===== src/rtl/i2c_ioexp_pkg.sv =====
// Shared definitions for the PCAL6416A multi-expander I2C writer.
// Holds the controller/engine state types and the expander register addresses.
package i2c_ioexp_pkg;
    localparam int MAX_DEV = 4;
    localparam int IDX_W   = $clog2(MAX_DEV);

    localparam logic [7:0] PCAL_REG_OUTPUT0 = 8'h02;
    localparam logic [7:0] PCAL_REG_CONFIG0 = 8'h06;

    typedef enum logic [2:0] {
        INIT_ISSUE,
        INIT_WAIT,
        IDLE,
        UPD_ISSUE,
        UPD_WAIT
    } ioexp_state_e;

    typedef enum logic [2:0] {
        E_IDLE,
        E_START,
        E_LO,
        E_HI,
        E_STOP0,
        E_STOP1
    } i2c_state_e;
endpackage


===== src/rtl/i2c_basic.sv =====
// Write-only I2C master: START, address+W, num_wr_bytes data bytes, STOP.
// sdata is open-drain style: a 1 is sent by releasing the line (sdata_oe_n=1).
module i2c_basic
    import i2c_ioexp_pkg::*;
#(
    parameter int CLK_DIV_BITS = 10
) (
    input  logic       clk,
    input  logic       reset,
    input  logic [6:0] addr,
    input  logic [1:0] num_wr_bytes,
    input  logic [7:0] wr_data0,
    input  logic [7:0] wr_data1,
    input  logic [7:0] wr_data2,
    input  logic       start,
    output logic       done,
    output logic       sclk,
    output logic       sdata,
    output logic       sdata_oe_n
);
    i2c_state_e              st_q, st_d;
    logic [CLK_DIV_BITS-1:0] div_q, div_d;
    logic [3:0]              bit_q, bit_d;
    logic [1:0]              byte_q, byte_d, last_q, last_d;
    logic [7:0]              sh_q, sh_d, nxt_byte;
    logic [23:0]             dat_q, dat_d;
    logic                    scl_q, scl_d, sda_q, sda_d;
    logic                    tick;

    // One tick per half sclk period.
    assign tick = (div_q == '1);

    always_comb begin
        st_d   = st_q;
        div_d  = (st_q == E_IDLE) ? '0 : div_q + CLK_DIV_BITS'(1);
        bit_d  = bit_q;
        byte_d = byte_q;
        last_d = last_q;
        sh_d   = sh_q;
        dat_d  = dat_q;
        scl_d  = scl_q;
        sda_d  = sda_q;
        done   = 1'b0;
        case (byte_q)
            2'd0:    nxt_byte = dat_q[23:16];
            2'd1:    nxt_byte = dat_q[15:8];
            default: nxt_byte = dat_q[7:0];
        endcase
        case (st_q)
            E_IDLE: if (start) begin
                sda_d  = 1'b0;
                sh_d   = {addr, 1'b0};
                dat_d  = {wr_data0, wr_data1, wr_data2};
                last_d = num_wr_bytes;
                bit_d  = '0;
                byte_d = '0;
                st_d   = E_START;
            end
            E_START: if (tick) begin
                scl_d = 1'b0;
                sda_d = sh_q[7];
                st_d  = E_LO;
            end
            E_LO: if (tick) begin
                scl_d = 1'b1;
                st_d  = E_HI;
            end
            E_HI: if (tick) begin
                scl_d = 1'b0;
                st_d  = E_LO;
                if (bit_q == 4'd8) begin
                    if (byte_q == last_q) begin
                        sda_d = 1'b0;
                        st_d  = E_STOP0;
                    end else begin
                        byte_d = byte_q + 2'd1;
                        bit_d  = '0;
                        sh_d   = nxt_byte;
                        sda_d  = nxt_byte[7];
                    end
                end else if (bit_q == 4'd7) begin
                    // Release the line for the slave's acknowledge slot.
                    bit_d = 4'd8;
                    sda_d = 1'b1;
                end else begin
                    bit_d = bit_q + 4'd1;
                    sh_d  = {sh_q[6:0], 1'b0};
                    sda_d = sh_q[6];
                end
            end
            E_STOP0: if (tick) begin
                scl_d = 1'b1;
                st_d  = E_STOP1;
            end
            E_STOP1: if (tick) begin
                sda_d = 1'b1;
                done  = 1'b1;
                st_d  = E_IDLE;
            end
            default: st_d = E_IDLE;
        endcase
    end

    always_ff @(posedge clk) begin
        if (reset) begin
            st_q  <= E_IDLE;
            div_q <= '0;
            scl_q <= 1'b1;
            sda_q <= 1'b1;
        end else begin
            st_q  <= st_d;
            div_q <= div_d;
            scl_q <= scl_d;
            sda_q <= sda_d;
        end
        bit_q  <= bit_d;
        byte_q <= byte_d;
        last_q <= last_d;
        sh_q   <= sh_d;
        dat_q  <= dat_d;
    end

    assign sclk       = scl_q;
    assign sdata      = sda_q;
    assign sdata_oe_n = sda_q;
endmodule


===== src/rtl/i2c_ioexp_multi.sv =====
// Keeps NUM_DEV PCAL6416A expanders' outputs in sync with `in` over one I2C bus.
// Define I2C_IOEXP_PERIODIC_REFRESH_EN to add a periodic full rewrite after init.
module i2c_ioexp_multi
    import i2c_ioexp_pkg::*;
#(
    parameter int                    CLK_DIV_BITS = 10,
    parameter int                    NUM_DEV      = 2,
    parameter logic [NUM_DEV*7-1:0]  DEV_ADDRS    = {7'h21, 7'h20},
    parameter logic [NUM_DEV*16-1:0] OUT_MASK     = '1
`ifdef I2C_IOEXP_PERIODIC_REFRESH_EN
    , parameter int unsigned         REFRESH_CYCLES = 2**20
`endif
) (
    input  logic                  clk,
    input  logic                  reset,
    input  logic [NUM_DEV*16-1:0] in,
    input  logic                  refresh,
    output logic                  init_done,
    output logic                  busy,
    output logic                  sclk,
    output logic                  sdata,
    output logic                  sdata_oe_n
);
    ioexp_state_e     state_q, state_d;
    logic [IDX_W-1:0] init_idx_q, init_idx_d, last_idx_q, last_idx_d, sel_q, sel_d, cur;
    logic [NUM_DEV-1:0] dirty_q, dirty_d;
    logic [15:0]      shadow_q [NUM_DEV];
    logic [15:0]      shadow_d [NUM_DEV];
    logic             init_done_q, init_done_d;
    logic             issue, start, done, in_init, found, refresh_int;
    logic [6:0]       addr_mux;
    logic [15:0]      cfg_mux, in_mux;
    logic [7:0]       wr0, wr1, wr2;

`ifdef I2C_IOEXP_PERIODIC_REFRESH_EN
    logic [31:0] rcnt_q, rcnt_d;
    logic        per_tick;

    always_comb begin
        per_tick = init_done_q && (rcnt_q == 32'(REFRESH_CYCLES - 1));
        rcnt_d   = (!init_done_q || per_tick) ? '0 : rcnt_q + 32'd1;
    end

    always_ff @(posedge clk) begin
        if (reset) rcnt_q <= '0;
        else       rcnt_q <= rcnt_d;
    end

    assign refresh_int = refresh | per_tick;
`else
    assign refresh_int = refresh;
`endif

    assign in_init = (state_q == INIT_ISSUE) || (state_q == INIT_WAIT);
    assign cur     = in_init ? init_idx_q : sel_q;

    always_comb begin
        addr_mux = '0;
        cfg_mux  = '0;
        in_mux   = '0;
        for (int i = 0; i < NUM_DEV; i++) begin
            if (cur == IDX_W'(i)) begin
                addr_mux = DEV_ADDRS[7*i +: 7];
                cfg_mux  = ~OUT_MASK[16*i +: 16];
                in_mux   = in[16*i +: 16];
            end
        end
        wr0 = in_init ? PCAL_REG_CONFIG0 : PCAL_REG_OUTPUT0;
        wr1 = in_init ? cfg_mux[7:0]  : in_mux[7:0];
        wr2 = in_init ? cfg_mux[15:8] : in_mux[15:8];
    end

    always_comb begin
        state_d     = state_q;
        init_idx_d  = init_idx_q;
        last_idx_d  = last_idx_q;
        sel_d       = sel_q;
        init_done_d = init_done_q;
        shadow_d    = shadow_q;
        issue       = 1'b0;
        found       = 1'b0;
        // Refresh is only honoured after init: init ends with every bit set anyway.
        for (int i = 0; i < NUM_DEV; i++)
            dirty_d[i] = dirty_q[i] || (in[16*i +: 16] != shadow_q[i]) || (refresh_int && init_done_q);
        case (state_q)
            INIT_ISSUE: begin
                issue   = 1'b1;
                state_d = INIT_WAIT;
            end
            INIT_WAIT: if (done) begin
                if (init_idx_q == IDX_W'(NUM_DEV - 1)) begin
                    init_done_d = 1'b1;
                    dirty_d     = '1;
                    state_d     = IDLE;
                end else begin
                    init_idx_d = init_idx_q + IDX_W'(1);
                    state_d    = INIT_ISSUE;
                end
            end
            IDLE: if (|dirty_q) begin
                // Round robin: first dirty device after the last one serviced.
                for (int k = 1; k <= NUM_DEV; k++)
                    for (int i = 0; i < NUM_DEV; i++)
                        if (!found && dirty_q[i] && ((int'(last_idx_q) + k) % NUM_DEV == i)) begin
                            found = 1'b1;
                            sel_d = IDX_W'(i);
                        end
                state_d = UPD_ISSUE;
            end
            UPD_ISSUE: begin
                issue = 1'b1;
                for (int i = 0; i < NUM_DEV; i++)
                    if (sel_q == IDX_W'(i)) begin
                        shadow_d[i] = in[16*i +: 16];
                        dirty_d[i]  = 1'b0;
                    end
                state_d = UPD_WAIT;
            end
            UPD_WAIT: if (done) begin
                last_idx_d = sel_q;
                state_d    = IDLE;
            end
            default: state_d = INIT_ISSUE;
        endcase
    end

    always_ff @(posedge clk) begin
        if (reset) begin
            state_q     <= INIT_ISSUE;
            init_idx_q  <= '0;
            last_idx_q  <= IDX_W'(NUM_DEV - 1);
            sel_q       <= '0;
            dirty_q     <= '0;
            init_done_q <= 1'b0;
            for (int i = 0; i < NUM_DEV; i++) shadow_q[i] <= '0;
        end else begin
            state_q     <= state_d;
            init_idx_q  <= init_idx_d;
            last_idx_q  <= last_idx_d;
            sel_q       <= sel_d;
            dirty_q     <= dirty_d;
            init_done_q <= init_done_d;
            shadow_q    <= shadow_d;
        end
    end

    assign start     = issue && !reset;
    assign busy      = !reset && (state_q != IDLE);
    assign init_done = init_done_q;

    i2c_basic #(
        .CLK_DIV_BITS(CLK_DIV_BITS)
    ) u_i2c (
        .clk         (clk),
        .reset       (reset),
        .addr        (addr_mux),
        .num_wr_bytes(2'd3),
        .wr_data0    (wr0),
        .wr_data1    (wr1),
        .wr_data2    (wr2),
        .start       (start),
        .done        (done),
        .sclk        (sclk),
        .sdata       (sdata),
        .sdata_oe_n  (sdata_oe_n)
    );
endmodule

===== config.mk =====
export PLATFORM = ihp-sg13g2
export DESIGN_NAME = i2c_ioexp_multi
export DESIGN_NICKNAME = d
export VERILOG_FILES = /design/src/rtl/i2c_ioexp_pkg.sv /design/src/rtl/i2c_basic.sv /design/src/rtl/i2c_ioexp_multi.sv
export SDC_FILE = /design/constraint.sdc
export NUM_CORES = 1
export LEC_CHECK = 0
export BUFFER_PORTS_ARGS = -buffer_cell sg13g2_buf_2
export CORE_MARGIN = 18
export CORE_UTILIZATION = 40
export DETAILED_ROUTE_END_ITERATION = 10
export PLACE_DENSITY_LB_ADDON = 0.25
export SETUP_SLACK_MARGIN = 0.2
export SLEW_MARGIN = 30
export SYNTH_ARGS = -nofsm -noshare
export SYNTH_HDL_FRONTEND = slang
export SYNTH_SLANG_ARGS = --single-unit

===== constraint.sdc =====
create_clock -name clk -period 1.2 [get_ports clk]
set_clock_uncertainty 0.05 [all_clocks]
set_input_delay 0.24 -clock clk [delete_from_list [all_inputs] [get_ports clk]]
set_output_delay 0.24 -clock clk [all_outputs]
set_load 0.05 [all_outputs]

==> flow_metrics.env, run 1 <==
export IMPL_outcome="finished, violations left"
export IMPL_failed_checks="fanout limit, setup timing"
export IMPL_drive_above_1_share_pct=29.46
export IMPL_root_buffer="buf_8"
export IMPL_layout_common_cells="buf_1, tiehi, dfrbpq_1"
export IMPL_holdWs_ps=95.39
export IMPL_tightest_slew_ps=263.6
export IMPL_clockBufferDepth=2
export IMPL_finalSetupViolCount=22
export IMPL_rsz0062_at_grt="yes"
export IMPL_die_h_um=183.8
export IMPL_drt_wl_total_um=18630
export IMPL_holdPathEnd="shadow_q[5]$_SDFFE_PP0P_"
export IMPL_ys_types=35
export IMPL_postPlaceCellArea_mm2=0.01031
export IMPL_cts_buffers=17
export IMPL_wl_per_cell_um=23.06
export IMPL_critical_path_class="reg -> reg"
export IMPL_wl_metal4_um=747
export IMPL_hp_start="in[21]"
export IMPL_fill_cells=1112
export IMPL_grt_pass1_wl_um=28530
export IMPL_swShare_pct=15.72
export IMPL_ys_ff_latch=88
export IMPL_layout_commonest_cell="buf_1"
export IMPL_required_ps=1330
export IMPL_wl_metal2_um=10260
export IMPL_first_global_vias=4507
export IMPL_worst_r2r_cell_count=7
export IMPL_p_seq_share_pct=54.3
export IMPL_ys_top_cells_by_area="dfrbpq_1, a21oi_1, xor2_1, nor2_1, nand2_1"
export IMPL_min_period_over_period_pct=107.5
export IMPL_arrival_ps=1420
export IMPL_rr_endpoint="u_i2c.sh_q[7]$_SDFFCE_PN0P_"
export IMPL_synth_comb_area_leader="simple AND/OR/NAND/NOR gates"
export IMPL_cp_max_fo=8
export IMPL_internal_power_uw=6173
export IMPL_synth_seq_area_share_pct=49.32
export IMPL_ios=40
export IMPL_antenna_found_initial=0
export IMPL_synth_area_mm2=0.008742
export IMPL_core_area_mm2=0.02117
export IMPL_synth_compound_area_share_pct=13.32
export IMPL_dieArea_mm2=0.03379
export IMPL_grt_max_degree=17
export IMPL_cts_sinks=88
export IMPL_max_cap_violations=0
export IMPL_routabilityCongestion=0.5436
export IMPL_highest_layer="Metal5"
export IMPL_final_nets=837
export IMPL_p_leak_uw=0.6197
export IMPL_p_sw_uw=1152
export IMPL_slew_headroom_pct=89.49
export IMPL_clkPwrFrac_pct=40.3
export IMPL_grt_overflow=0
export IMPL_synth_top_area_share_pct=49.32
export IMPL_slew_violations=0
export IMPL_finalHoldViolCount=0
export IMPL_synth_area_mux_share_pct=2.283
export IMPL_diodes=0
export IMPL_multi_input_area_mm2=0.004500
export IMPL_peakVddDrop_v=0.01056
export IMPL_yosys_warnings=1
export IMPL_wl_metal3_um=7592
export IMPL_synthToLayoutAreaGrowth_pct=44.52
export IMPL_initial_utilization_pct=41.30
export IMPL_vias_per_cell=5.567
export IMPL_fmax_ghz=0.7751
export IMPL_hpwl_um=13480
export IMPL_finalWorstSetupSlack_ps=-90.15
export IMPL_period_minus_slack_ps=1290
export IMPL_dr_pass1_iters=5
export IMPL_synth_top_area_cell="dfrbpq_1"
export IMPL_cellPowerDensity_mw_per_mm2=579.9
export IMPL_post_route_drc_count=0
export IMPL_drt_iter0_markers=345
export IMPL_postCtsHoldBufs=0
export IMPL_io_buffers=39
export IMPL_stdcell_count=808
export IMPL_synth_xor_area_share_pct=6.974
export IMPL_tns_ps=-1222
export IMPL_htreeDepth=4
export IMPL_hold_depth=3
export IMPL_share_comb_of_total_power_pct=5.4
export IMPL_cp_start_kind="flip-flop"
export IMPL_vias=4498
export IMPL_syn_avg_cell_area_um2=16.31
export IMPL_fin_area_mm2=0.01263
export IMPL_pre_cts_slack_ps=-191.4
export IMPL_drv_fanout=1
export IMPL_hold_class="in -> reg"
export IMPL_postRouteAntennaNets=0
export IMPL_synth_simple_area_share_pct=22.83
export IMPL_synthFlopType="dfrbpq_1"
export IMPL_dp_cells=733
export IMPL_path_clk_slew_ps=30
export IMPL_worstSetupEndpointType="flip-flop"
export IMPL_reg2reg_from="u_i2c.div_q[9]$_SDFF_PP0_"
export IMPL_n_tap_cell=0
export IMPL_die_w_um=183.8
export IMPL_r2r_slack_ps=-90
export IMPL_final_seq_area_mm2=0.004326
export IMPL_grtUsageTotal_pct=7.423
export IMPL_worstSkewPairLatency_ps=300
export IMPL_placementRows=38
export IMPL_syn_inst=536
export IMPL_cts_tree="done"
synth_stat cells (5+ instances only):
| library cell | number |
|---|---|
| nor2b_1 | 35 |
| mux2_1 | 11 |
| and2_1 | 5 |
| inv_1 | 12 |
| a221oi_1 | 9 |
| xnor2_1 | 5 |
| nor2_1 | 55 |
| nor3_1 | 29 |
| buf_2 | 12 |
| o21ai_1 | 18 |
| xor2_1 | 37 |
| nand4_1 | 7 |
| nor4_1 | 10 |
| a22oi_1 | 8 |
| nand3_1 | 8 |
| nand2b_1 | 6 |
| dfrbpq_1 | 88 |
| a21o_1 | 17 |
| buf_1 | 24 |
| nand2_1 | 47 |
| a21oi_1 | 61 |
layer usage:
layer,track usage [%],up-vias
Metal1,-,2372
Metal5,0,-
Metal3,11.10,132
Metal4,0,6
Metal2,19.56,1988
area by class of cell:
cell class	instances	area share, %
tie cells	88	5.055
flip-flops and latches	88	34.24
repair buffers	202	18.20
clock inverters	8	0.3447
inverters	12	0.6175
multi-input cells	393	35.62
clock buffers	17	5.931
sequential cells by signal, indices dropped and copies added, names as in the netlist, 2 cells and up:
| name | flops |
|---|---|
| u_i2c.sh_q | 8 |
| shadow_q | 32 |
| u_i2c.dat_q | 17 |
| dirty_q | 2 |
| u_i2c.div_q | 10 |
| state_q | 3 |
| init_idx_q | 2 |
| u_i2c.st_q | 3 |
| u_i2c.byte_q | 2 |
| u_i2c.bit_q | 4 |
repair_timing:
item                                    4_1_cts  5_1_grt
resized for setup                           117       69
pin swaps                                    60       34
setup buffers                                34       16
endpoints found under the setup margin       87       88
endpoints found under the hold margin         0        0
power by group through the flow:
stage	Clock [µW]	Combinational (µW)	Sequential (µW)
6_report	2950	395	3980
5_1_grt	3140	426	3980
4_1_cts	3010	342	3980
3_5_place_dp	0	299	4010
3_3_place_gp	0	297	4010
2_1_floorplan	0	157	4010
worst max-delay path, stage by stage, from the launching register on:
cell	delay, ps
dfrbpq_1	190
nand4_1	170
buf_1	100
or3_1	160
o21ai_1	100
nor2b_2	140
buf_8	100
mux2_1	160
metrics by stage:
stage / util [%] / power (µW)
detailed placement: 48.70 / 4312
CTS: 56.79 / 7331
global placement: 48.66 / 4309
finish: 59.69 / 7326
floorplan: - / 4170
global route: 59.69 / 7545
worst max-delay path by stage:
stage / start / slack, ps / endpoint / depth (start not counted)
global placement: u_i2c.div_q[8]$_SDFF_PP0_ / -150 / dirty_q[1]$_SDFF_PP0_ / 6
finish: u_i2c.div_q[9]$_SDFF_PP0_ / -90 / u_i2c.sh_q[7]$_SDFFCE_PN0P_ / 7
detailed placement: u_i2c.div_q[9]$_SDFF_PP0_ / -190 / dirty_q[1]$_SDFF_PP0_ / 6
global route: u_i2c.div_q[8]$_SDFF_PP0_ / -210 / dirty_q[0]$_SDFF_PP0_ / 7
floorplan: u_i2c.div_q[0]$_SDFF_PP0_ / -80 / u_i2c.sh_q[6]$_DFFE_PP_ / 9
CTS: u_i2c.div_q[7]$_SDFF_PP0_ / -60 / dirty_q[0]$_SDFF_PP0_ / 7
cell families (layout without fill, tap and decap cells):
kind of cell	after synthesis	after routing
xor gates and xnor gates	42	42
buffers and inverters	54	239
muxes	11	11
other	1	88
AOI/OAI and AO/OA	114	114
DFF	88	88
and+or+nand+nor	226	226
Note: power is estimated with default switching activity, not from simulation.
==> run 2: changes to the inputs <==
SETUP_SLACK_MARGIN = 0.5   (was 0.2)
==> flow_metrics.env, run 2 (synthesis results as in run 1) <==
export IMPL_root_buffer="buf_8"
export IMPL_peakVddDrop_v=0.007980
export IMPL_crit_chain="nand4_1 -> buf_2 -> buf_8 -> nor4_2 -> and4_1 -> and2_1 -> nor4_2"
export IMPL_cts_sinks=88
export IMPL_ios=40
export IMPL_finalHoldViolCount=0
export IMPL_initial_utilization_pct=41.30
export IMPL_cp_max_fo=4
export IMPL_max_cap_violations=0
export IMPL_tns_ps=-946.5
export IMPL_rr_endpoint="u_i2c.st_q[1]$_SDFFE_PP0P_"
export IMPL_layout_commonest_cell="buf_1"
export IMPL_grt_pass1_wl_um=30030
export IMPL_worstSetupEndpointType="flip-flop"
export IMPL_cp_start_kind="flip-flop"
export IMPL_drv_fanout=1
export IMPL_tightest_slew_ps=286.5
export IMPL_die_w_um=183.8
export IMPL_holdPathEnd="shadow_q[6]$_SDFFE_PP0P_"
export IMPL_htreeDepth=4
export IMPL_cts_buffers=17
export IMPL_vias=4459
export IMPL_arrival_ps=1410
export IMPL_worst_r2r_cell_count=7
export IMPL_totalPowerFinal_uw=7418
export IMPL_outcome="finished, violations left"
export IMPL_finalSetupViolCount=21
export IMPL_cellPowerDensity_mw_per_mm2=581.4
export IMPL_drt_wl_total_um=19160
export IMPL_cp_top_family="simple AND/OR/NAND/NOR gates"
export IMPL_required_ps=1330
export IMPL_drt_iter0_markers=310
export IMPL_grt_overflow=0
export IMPL_hold_depth=3
export IMPL_routabilityCongestion=0.5625
export IMPL_synthToLayoutAreaGrowth_pct=45.95
export IMPL_slew_headroom_pct=88.57
export IMPL_vias_per_cell=5.602
export IMPL_antenna_found_initial=0
export IMPL_core_area_mm2=0.02117
export IMPL_rsz0062_at_grt="yes"
export IMPL_failed_checks="fanout limit, setup timing"
export IMPL_clockBufferDepth=2
export IMPL_dieArea_mm2=0.03379
export IMPL_crit_top_cell="nor4_2"
export IMPL_period_minus_slack_ps=1276
export IMPL_grtUsageTotal_pct=7.842
export IMPL_cpPeakStageDelay_ps=210
export IMPL_diodes=0
export IMPL_post_route_drc_count=0
export IMPL_path_buf_inv=2
export IMPL_layout_common_cells="buf_1, tiehi, dfrbpq_1"
export IMPL_min_period_over_period_pct=106.3
export IMPL_first_global_vias=4594
export IMPL_hpwl_um=13970
export IMPL_dr_pass1_iters=4
export IMPL_finalWorstSetupSlack_ps=-75.63
export IMPL_largest_reg_flops=32
export IMPL_worstSkewPairLatency_ps=300
export IMPL_r2r_slack_ps=-80
export IMPL_postRouteAntennaNets=0
export IMPL_placementRows=38
export IMPL_p_leak_uw=0.6277
export IMPL_slew_violations=0
export IMPL_final_nets=819
export IMPL_n_tap_cell=0
export IMPL_wl_per_cell_um=24.07
export IMPL_cts_tree="done"
export IMPL_path_clk_slew_ps=30
export IMPL_hold_class="in -> reg"
export IMPL_io_buffers=39
export IMPL_hp_start="in[22]"
export IMPL_reg_top3="shadow_q x32, u_i2c.dat_q x17, u_i2c.div_q x10"
export IMPL_drive_above_1_share_pct=30.90
export IMPL_die_h_um=183.8
export IMPL_grt_max_degree=17
export IMPL_top_register="shadow_q"
export IMPL_fmax_ghz=0.7839
export IMPL_reg2reg_from="u_i2c.div_q[3]$_SDFF_PP0_"
export IMPL_critical_path_class="reg -> reg"
export IMPL_slowest_stage="nor4_2"
run 2: cell types whose count changed in the layout (fill, tap and decap cells not counted), sizes merged:
| cell | delta |
|---|---|
| buf | -12 |
run 2: where the power goes:
group | internal [µW] | switching (µW)
Clock | 2070 | 960
Combinational | 197 | 210
Sequential | 3970 | 9.61
Total | 6240 | 1180
run 2: how the worst max path moves through the flow:
| stage | start | endpoint | cells after the start |
|---|---|---|---|
| 3_3_place_gp | u_i2c.div_q[9]$_SDFF_PP0_ | u_i2c.st_q[1]$_SDFFE_PP0P_ | 6 |
| 5_1_grt | u_i2c.div_q[0]$_SDFF_PP0_ | u_i2c.sdata$_SDFFE_PP1P_ | 7 |
| 2_1_floorplan | u_i2c.div_q[0]$_SDFF_PP0_ | u_i2c.sh_q[6]$_DFFE_PP_ | 9 |
| 6_report | u_i2c.div_q[3]$_SDFF_PP0_ | u_i2c.st_q[1]$_SDFFE_PP0P_ | 7 |
| 3_5_place_dp | u_i2c.div_q[3]$_SDFF_PP0_ | init_idx_q[0]$_SDFFE_PP0P_ | 7 |
| 4_1_cts | u_i2c.div_q[0]$_SDFF_PP0_ | dirty_q[1]$_SDFF_PP0_ | 7 |
run 2: cell type report:
| class | count | area [µm²] |
|---|---|---|
| clock buffer | 23 | 792.9 |
| clock inverter | 8 | 43.55 |
| fill | 1053 | 8408 |
| inverter | 12 | 70.76 |
| multi-input combinational | 393 | 4563 |
| sequential | 88 | 4329 |
| tie | 88 | 638.7 |
| timing repair buffer | 184 | 2321 |
run 2: routing by layer:
layer / up-vias / track usage, % / wire [µm] / part of all wire, %
Metal1: 2333 / - / - / -
Metal4: 0 / 0.1864 / 698 / 3.6
Metal2: 2005 / 20.89 / 10780 / 56
Metal3: 121 / 11.40 / 7678 / 40
Metal5: - / 0 / 0 / 0
run 2: worst min-delay path: cells and delay by family:
kind	cells	cell delay (ps)
buffers and inverters	1	80
AOI/OAI and AO/OA	1	40
and+or+nand+nor	1	40
run 2: timing repair:
| item | CTS | global route |
|---|---|---|
| pin swaps | 33 | 23 |
| setup endpoints to repair | 93 | 93 |
| hold buffers | 0 | 0 |
| setup buffers | 21 | 13 |
| resized for setup | 125 | 46 |
run 2: stage by stage:
| step | area, µm² | cells | setup WS [ps] | utilization [%] | hold slack [ps] |
|---|---|---|---|---|---|
| 2_1_floorplan | 9905 | 623 | -82.07 | - | 211.7 |
| 6_report | 12760 | 796 | -75.63 | 60.28 | 92.97 |
| 5_1_grt | 12760 | 796 | -199.3 | 60.28 | 83.17 |
| 4_1_cts | 12440 | 783 | -70.16 | 58.75 | 74.15 |
| 3_3_place_gp | 10460 | 731 | -26.93 | 49.43 | 227.0 |
| 3_5_place_dp | 10460 | 731 | -87.31 | 49.43 | 232.8 |
